### src/rtl/btn_event_conditioner.sv
// N-channel button front end: per channel a 2-FF synchroniser, counter debounce and
// press / release / long-press / auto-repeat event pulses, all outputs registered.

module btn_channel #(
    parameter int DB_CYCLES     = 4,
    parameter int LONG_CYCLES   = 20,
    parameter int REPEAT_CYCLES = 5,
    parameter int REPEAT_EN     = 1
) (
    input  logic clk,
    input  logic rst,
    input  logic btn,
    output logic level,
    output logic press,
    output logic rel,
    output logic long_evt,
    output logic rep_evt,
    output logic press_nxt
);
    localparam int DB_W     = $clog2(DB_CYCLES + 1);
    localparam int HOLD_MAX = (LONG_CYCLES > REPEAT_CYCLES) ? LONG_CYCLES : REPEAT_CYCLES;
    localparam int HOLD_W   = $clog2(HOLD_MAX + 1);

    localparam logic [DB_W-1:0]   DB_LAST   = DB_W'(DB_CYCLES - 1);
    localparam logic [DB_W-1:0]   DB_ONE    = DB_W'(1);
    localparam logic [HOLD_W-1:0] HOLD_ONE  = HOLD_W'(1);
    localparam logic [HOLD_W-1:0] HOLD_LONG = HOLD_W'(LONG_CYCLES);
    localparam logic [HOLD_W-1:0] HOLD_REP  = HOLD_W'(REPEAT_CYCLES);

    typedef enum logic [1:0] {ST_IDLE, ST_HELD, ST_LONG} state_e;

    state_e              state_q, state_d;
    logic                sync0_q, sync0_d, sync1_q, sync1_d;
    logic                stable_q, stable_d;
    logic [DB_W-1:0]     db_cnt_q, db_cnt_d;
    logic [HOLD_W-1:0]   hold_cnt_q, hold_cnt_d;
    logic                press_q, press_d, rel_q, rel_d;
    logic                long_q, long_d, rep_q, rep_d;
    logic                accept, rise, fall;

    always_comb begin
        sync0_d    = btn;
        sync1_d    = sync0_q;
        stable_d   = stable_q;
        db_cnt_d   = '0;
        hold_cnt_d = hold_cnt_q;
        state_d    = state_q;
        press_d    = 1'b0;
        rel_d      = 1'b0;
        long_d     = 1'b0;
        rep_d      = 1'b0;
        accept     = 1'b0;

        // Any sample matching the stable level restarts the count, so bounce never accumulates.
        if (sync1_q != stable_q) begin
            if (db_cnt_q == DB_LAST) begin
                stable_d = sync1_q;
                accept   = 1'b1;
            end else begin
                db_cnt_d = db_cnt_q + DB_ONE;
            end
        end
        rise = accept & sync1_q;
        fall = accept & ~sync1_q;

        case (state_q)
            ST_IDLE: begin
                if (rise) begin
                    state_d    = ST_HELD;
                    press_d    = 1'b1;
                    hold_cnt_d = HOLD_ONE;
                end
            end
            ST_HELD: begin
                if (fall) begin
                    state_d    = ST_IDLE;
                    rel_d      = 1'b1;
                    hold_cnt_d = '0;
                end else if (hold_cnt_q == HOLD_LONG) begin
                    state_d    = ST_LONG;
                    long_d     = 1'b1;
                    hold_cnt_d = HOLD_ONE;
                end else begin
                    hold_cnt_d = hold_cnt_q + HOLD_ONE;
                end
            end
            ST_LONG: begin
                // A release on the same cycle as a due repeat suppresses the repeat.
                if (fall) begin
                    state_d    = ST_IDLE;
                    rel_d      = 1'b1;
                    hold_cnt_d = '0;
                end else if (hold_cnt_q == HOLD_REP) begin
                    rep_d      = (REPEAT_EN != 0);
                    hold_cnt_d = HOLD_ONE;
                end else begin
                    hold_cnt_d = hold_cnt_q + HOLD_ONE;
                end
            end
            default: begin
                state_d    = ST_IDLE;
                hold_cnt_d = '0;
            end
        endcase
    end

    always_ff @(posedge clk) begin
        if (rst) begin
            state_q    <= ST_IDLE;
            sync0_q    <= 1'b0;
            sync1_q    <= 1'b0;
            stable_q   <= 1'b0;
            db_cnt_q   <= '0;
            hold_cnt_q <= '0;
            press_q    <= 1'b0;
            rel_q      <= 1'b0;
            long_q     <= 1'b0;
            rep_q      <= 1'b0;
        end else begin
            state_q    <= state_d;
            sync0_q    <= sync0_d;
            sync1_q    <= sync1_d;
            stable_q   <= stable_d;
            db_cnt_q   <= db_cnt_d;
            hold_cnt_q <= hold_cnt_d;
            press_q    <= press_d;
            rel_q      <= rel_d;
            long_q     <= long_d;
            rep_q      <= rep_d;
        end
    end

    assign level     = stable_q;
    assign press     = press_q;
    assign rel       = rel_q;
    assign long_evt  = long_q;
    assign rep_evt   = rep_q;
    assign press_nxt = press_d & ~rst;
endmodule

module btn_event_conditioner #(
    parameter int NUM_BTN       = 4,
    parameter int DB_CYCLES     = 4,
    parameter int LONG_CYCLES   = 20,
    parameter int REPEAT_CYCLES = 5,
    parameter int REPEAT_EN     = 1
) (
    input  logic               iClk,
    input  logic               iRst,
    input  logic [NUM_BTN-1:0] iBtn,
    input  logic [NUM_BTN-1:0] iMask,
    output logic [NUM_BTN-1:0] oLevel,
    output logic [NUM_BTN-1:0] oPress,
    output logic [NUM_BTN-1:0] oRelease,
    output logic [NUM_BTN-1:0] oLong,
    output logic [NUM_BTN-1:0] oRepeat,
    output logic               oAnyPress
);
    logic [NUM_BTN-1:0] press_nxt;
    logic               any_press_q, any_press_d;

    for (genvar gi = 0; gi < NUM_BTN; gi++) begin : g_ch
        // Mask reuses the channel reset path: state clears silently, no release pulse.
        btn_channel #(
            .DB_CYCLES     (DB_CYCLES),
            .LONG_CYCLES   (LONG_CYCLES),
            .REPEAT_CYCLES (REPEAT_CYCLES),
            .REPEAT_EN     (REPEAT_EN)
        ) u_ch (
            .clk       (iClk),
            .rst       (iRst | iMask[gi]),
            .btn       (iBtn[gi]),
            .level     (oLevel[gi]),
            .press     (oPress[gi]),
            .rel       (oRelease[gi]),
            .long_evt  (oLong[gi]),
            .rep_evt   (oRepeat[gi]),
            .press_nxt (press_nxt[gi])
        );
    end

    always_comb begin
        any_press_d = |press_nxt;
    end

    always_ff @(posedge iClk) begin
        if (iRst) any_press_q <= 1'b0;
        else      any_press_q <= any_press_d;
    end

    assign oAnyPress = any_press_q;
endmodule

### config.mk
export PLATFORM = ihp-sg13g2
export DESIGN_NAME = btn_event_conditioner
export DESIGN_NICKNAME = d
export VERILOG_FILES = /design/src/rtl/btn_event_conditioner.sv
export SDC_FILE = /design/constraint.sdc
export NUM_CORES = 1
export LEC_CHECK = 0
export BUFFER_PORTS_ARGS = -buffer_cell sg13g2_buf_2
export CAP_MARGIN = 20
export CORE_ASPECT_RATIO = 0.8
export CORE_UTILIZATION = 59
export CTS_CLUSTER_SIZE = 6
export DETAILED_ROUTE_END_ITERATION = 6
export PLACE_DENSITY = 0.87
export SLEW_MARGIN = 20
export SYNTH_ARGS = -nofsm -noshare
export SYNTH_HDL_FRONTEND = slang
export SYNTH_SLANG_ARGS = --single-unit
### constraint.sdc
create_clock -name iClk -period 1.3 [get_ports iClk]
set_clock_uncertainty 0.1 [all_clocks]
set_input_delay 0.325 -clock iClk [delete_from_list [all_inputs] [get_ports iClk]]
set_output_delay 0.325 -clock iClk [all_outputs]
set_load 0.05 [all_outputs]
Yosys cells after proc, flatten, opt, wreduce, memory -nomap -nowiden
Cells that the tools add are included.
{"block": "totals", "out_inout_bits": 21, "word_cells": 230, "register_bits": 69}
{"block": "classes", "reduce_logical": 33, "n_mux": 72, "eq_ne": 36, "add_sub_neg": 8, "bitwise_logic": 40}
{"operator": "$mux W5", "n": 20}
{"operator": "$pmux W5 S3", "n": 4}
{"operator": "$reduce_or A3 Y1", "n": 12}
{"operator": "$mux W2", "n": 16}
{"operator": "$mux W1", "n": 28}
{"operator": "$not A1 Y1", "n": 24}
{"operator": "$pmux W2 S3", "n": 4}
{"operator": "$add A5 B1 Y5 const B", "n": 4}
{"operator": "$eq A5 B3 Y1 const B", "n": 4}
{"operator": "$eq A5 B5 Y1 const B", "n": 4}
{"operator": "$ne A2 B1 Y1 const B", "n": 8}
{"operator": "$reduce_or A2 Y1", "n": 8}
{"operator": "$add A3 B1 Y3 const B", "n": 4}
{"operator": "$and A1 B1 Y1", "n": 12}
{"operator": "$eq A3 B2 Y1 const B", "n": 4}
{"operator": "$ne A3 B1 Y1 const B", "n": 4}
{"operator": "$reduce_and A3 Y1", "n": 4}
{"operator": "$eq A2 B1 Y1 const B", "n": 4}
{"operator": "$eq A2 B2 Y1 const B", "n": 4}
{"operator": "$logic_not A2 Y1", "n": 4}
{"operator": "$reduce_and A2 Y1", "n": 4}
{"operator": "$ne A1 B1 Y1", "n": 4}
{"operator": "$or A1 B1 Y1", "n": 4}
{"operator": "$reduce_or A4 Y1", "n": 1}

Longest topological paths before layout
{"block": "logic_depth", "depth_word": 8, "ltp_mapped": 6}

By module
Synthesis repeated with hierarchy kept, for this count alone.
{"block": "hier_totals", "hier_cells": 368, "hier_area_um2": 6210.5}
{"mod": "btn_channel", "instances": 4, "area_each_um2": 1522.2, "cells_each": 90, "seq_area_each_um2": 832.8}
{"mod": "btn_event_conditioner", "instances": 1, "area_each_um2": 121.6, "cells_each": 8, "seq_area_each_um2": 49.0}

Least setup slack after synthesis
Ideal clock, no wire load.
{"block": "synth_timing", "path_kind": "register to register", "from": "reg g_ch[3].u_ch.db_cnt_q[0]", "to": "reg g_ch[3].u_ch.hold_cnt_q[3]", "n_path_buf": 1, "setup_time_ns": 0.135, "stages_incl_launch_ff": 7, "setup_slack_ns": 0.096, "t_arrival_ns": 0.969, "period_less_slack_ns": 1.204, "path_cell_list": "dfrbpq_1 nand3b_1 buf_4 o21ai_1 nand4_1 xnor2_1 nor4_2"}
{"block": "synth_between", "elab_chain_cells": 6}
{"item": "start: declaration", "line": "35", "rtl": "logic [DB_W-1:0] db_cnt_q, db_cnt_d;"}
{"item": "start signal: assignment", "line": "124", "rtl": "db_cnt_q <= db_cnt_d;"}
{"item": "$eq A3 B2 Y1 *", "line": "56", "rtl": "if (db_cnt_q == DB_LAST) begin"}
{"item": "$mux W1 *", "line": "56"}
{"item": "$mux W1 *", "line": "55", "rtl": "if (sync1_q != stable_q) begin"}
{"item": "$and A1 B1 Y1", "line": "64", "rtl": "fall = accept & ~sync1_q;"}
{"item": "$mux W5 (on tied branches)", "line": "89, 75"}
{"item": "$pmux W5 S3", "line": "66", "rtl": "case (state_q)"}
{"item": "end signal: assignment", "line": "125", "rtl": "hold_cnt_q <= hold_cnt_d;"}
{"item": "end: declaration", "line": "36", "rtl": "logic [HOLD_W-1:0] hold_cnt_q, hold_cnt_d;"}
Mark *: on every way between the ends. The rest lies on a longest branch, timed or not.
A chain may end at the register's enable or synchronous reset.

Worst setup path in the final report
{"block": "layout_timing", "from": "reg g_ch[1].u_ch.db_cnt_q[0]", "to": "reg g_ch[1].u_ch.hold_cnt_q[3]"}
{"block": "layout_between", "elab_chain_cells": 6}
{"item": "start: declaration", "line": "35"}
{"item": "start signal: assignment", "line": "124"}
{"item": "$eq A3 B2 Y1 *", "line": "56"}
{"item": "$mux W1 *", "line": "56"}
{"item": "$mux W1 *", "line": "55"}
{"item": "$and A1 B1 Y1", "line": "64"}
{"item": "$mux W5 (on tied branches)", "line": "89, 75"}
{"item": "$pmux W5 S3", "line": "66"}
{"item": "end signal: assignment", "line": "125"}
{"item": "end: declaration", "line": "36"}
Marks and branches as above.

==> reports/qor.txt <==
Slowest cell on crit path: dfrbpq_1
area share of the largest cell type after synthesis: 52.7%
final core occ: 72.3%
routability-driven placement congestion ratio: 0.493
First DRT Iteration DRCs: 272
relative slew slack: 86.1%
first-pass GRT wire length: 17100 µm
clock tree buffer depth: 2
total track usage: 7.63%
clock share of power: 34.4%
CTS Buf Count: 17
Cells after Synth: 400
Initial Util: 60.8%
Nets: 524
Critical Path AT: 1.35 ns
Static Leak: 218 nW
vias in the first global route: 2921
# setup viols final: 0
pwr/cell area: 590 nW/µm²
max-fanout violation count: 1
DR WL Metal3: 4110 µm
Mapped Area: 6410 µm²
highest metal used: Metal4
Post-DP Area: 7110 µm²
crit share post-route: 94.5%
share of cells above drive strength 1: 11.5%
Root Driver: buf_4
wire length on Metal2: 5790 µm
Die X: 152 µm
H-tree depth: 4
Die Y: 128 µm
Tmin final: 1.23 ns
CP Launch Type: flop
pin count of the biggest net entering global routing: 17
Worst-path clk slew: 0.03 ns
yosys warns: 1
status: complete, but fails checks
Hold Fails Final Rpt: 0
Cell Chain, Critical Path: nand3b_1 -> o21ai_1 -> buf_2 -> nand4_1 -> xnor2_1 -> and2_1
Yosys cell types: 32
Tightest Pin Transition: 0.348 ns
CTS tree: done
slowest stage delay, CP: 0.21 ns
Synth area leader: dfrbpq_1
maximum VDD drop: 12900 µV
Syn-to-layout area delta: 18.9%
Net Sw Power: 0.646 mW
fin. max-slew vios: 0
final instance area: 7620 µm²
Std-Cell Core Area: 10500 µm²
IO buf count: 30
initial antenna violation count: 0
Vias: 2945
flops & latches, synth: 69
Crit Path Max Fanout: 5
register area share after synthesis: 52.7%
highest clock rate: 0.814 GHz
max_cap viols: 0
I/O pin cnt: 31
Register Area: 3380 µm²
Cell Rows: 24
Cell Int Power: 3.85 mW
n_diodes: 0
Min-Delay Path Class: in -> reg
TritonRoute pass-1 iters: 4
gr ovfl total: 0
Reg power frac: 64.1%
critical path required time: 1.42 ns
area of the multi-input gates: 2690 µm²
DPL Wire Length: 7870 µm
critical path endpoint category: flop
critical path class: reg -> reg
Comb power frac: 1.6%
WL final: 10300 µm
Clock Latency Late Sink: 0.33 ns
syn avg cell area: 16.0 µm²
WL Metal4: 409 µm
failing checks: fanout limit
Die ar.: 19400 µm²
Sw Share: 14.4%
Post-DRT Antenna Nets: 0
Well Taps: 0
WL/cell: 19.7 µm
DRC Markers: 0
# fillers: 492
top cells by area, synth: dfrbpq_1 53%, nor2_1 5.9%, o21ai_1 4.5%, xnor2_1 3.2%, buf_1 3.1%
drt via density: 5.63
Clock Sinks: 69
[flip-flops by register name (all words and copies together) (netlist names)]
name and flops:
g_ch.u_ch.long_evt 4, g_ch.u_ch.level 4, g_ch.u_ch.rep_evt 4, g_ch.u_ch.state_q 8, g_ch.u_ch.press 4, g_ch.u_ch.sync1_q 4, g_ch.u_ch.db_cnt_q 12, g_ch.u_ch.sync0_q 4
g_ch.u_ch.hold_cnt_q 20, g_ch.u_ch.rel 4, oAnyPress 1
[Yosys cell counts]
master / instances
or2_2: 1
a22oi_1: 4
nor2b_1: 15
nor3_1: 21
nand3b_1: 4
inv_1: 20
tiehi: 1
and3_1: 1
and4_1: 2
nand4_1: 6
buf_1: 27
nand2b_2: 1
xnor2_1: 14
a21oi_1: 17
xor2_1: 4
nand3_1: 9
nor2_1: 52
a21o_1: 5
buf_2: 2
o21ai_1: 32
nand2b_1: 15
nor4_1: 12
dfrbpq_1: 69
or4_1: 2
nand2_1: 27
or2_1: 6
buf_4: 2
nor4_2: 2
mux2_1: 3
or3_1: 1
a221oi_1: 4
and2_1: 19
[power groups by stage]
stage               sequential, mW  clock [mW]  combinational (mW)
floorplan                     2.91           0              0.0434
global placement              2.91           0              0.0652
detailed placement            2.91           0              0.0665
CTS                           2.88        1.58              0.0667
global route                  2.88        1.68              0.0814
finish                        2.88        1.54              0.0702
[per-stage QoR]
step / cells / power [mW] / worst slack (ns) / hold WS (ns) / setup TNS, ns
finish: 523 / 4.50 / 0.0720 / 0.0400 / 0
detailed placement: 492 / 2.98 / 0.0315 / 0.148 / 0
global route: 523 / 4.64 / -0.0178 / 0.0160 / -0.0374
floorplan: 468 / 2.95 / 0.0962 / 0.144 / 0
CTS: 520 / 4.53 / 0.0213 / 0.0319 / 0
global placement: 492 / 2.98 / 0.107 / 0.146 / 0
[cell usage in the layout, fill, tap and decap left out, drive strengths merged, types with 7 or more instances in the layout]
cell type  synthesis  final
tiehi              1     69
nor3              21     21
dfrbpq            69     69
and2              19     19
nor2b             15     15
buf               31     75
inv               20     31
nand2             27     27
o21ai             32     32
nor4              14     14
nor2              52     52
nand2b            16     16
xnor2             14     14
a21oi             17     17
nand3              9      9
or2                7      7
[layout make-up]
class | count | area share [%]
sequential | 69 | 44.4
multi-input combinational | 279 | 35.3
tie | 69 | 6.57
timing repair buffer | 58 | 6.33
clock buffer | 17 | 5.14
inverter | 20 | 1.43
clock inverter | 11 | 0.786
[cells by family (layout without fill, tap and decap cells)]
logic type | after synthesis | count (layout) | share of synthesized area, %
DFF | 69 | 69 | 52.7
xor gates and xnor gates | 18 | 18 | 4.08
and+or+nand+nor | 196 | 196 | 27.2
AOI/OAI and AO/OA | 62 | 62 | 9.51
buffers and inverters | 51 | 106 | 5.49
muxes | 3 | 3 | 0.849
other | 1 | 69 | 0.113
[worst max-delay path, delay by kind of cell (launching register included)]
kind	cells	cell delay, ns
simple gates	3	0.44
compound gates	1	0.14
flops	1	0.21
xor+xnor	1	0.11
buf+inv	1	0.13
[layer usage]
metal   up-vias  track usage (%)
Metal3       81             10.7
Metal1     1557                -
Metal4        0                0
Metal5        -                0
Metal2     1307             21.4
[worst paths after layout]
path         slack, ns                     start                    endpoint  cells after the start
min reg2reg       0.15      g_ch[3].u_ch.sync0_q        g_ch[3].u_ch.sync1_q                      1
max reg2reg       0.07  g_ch[1].u_ch.db_cnt_q[0]  g_ch[1].u_ch.hold_cnt_q[3]                      6
max               0.07  g_ch[1].u_ch.db_cnt_q[0]  g_ch[1].u_ch.hold_cnt_q[3]                      6
min               0.04                   iBtn[3]        g_ch[3].u_ch.sync0_q                      2
[timing repair]
item	in CTS	in global routing
setup buffers	0	3
hold buffers	0	0
endpoints found under the hold margin	0	0
setup endpoints to repair	0	13
gates resized for setup	0	7
Note: power is estimated with default switching activity, not from simulation.
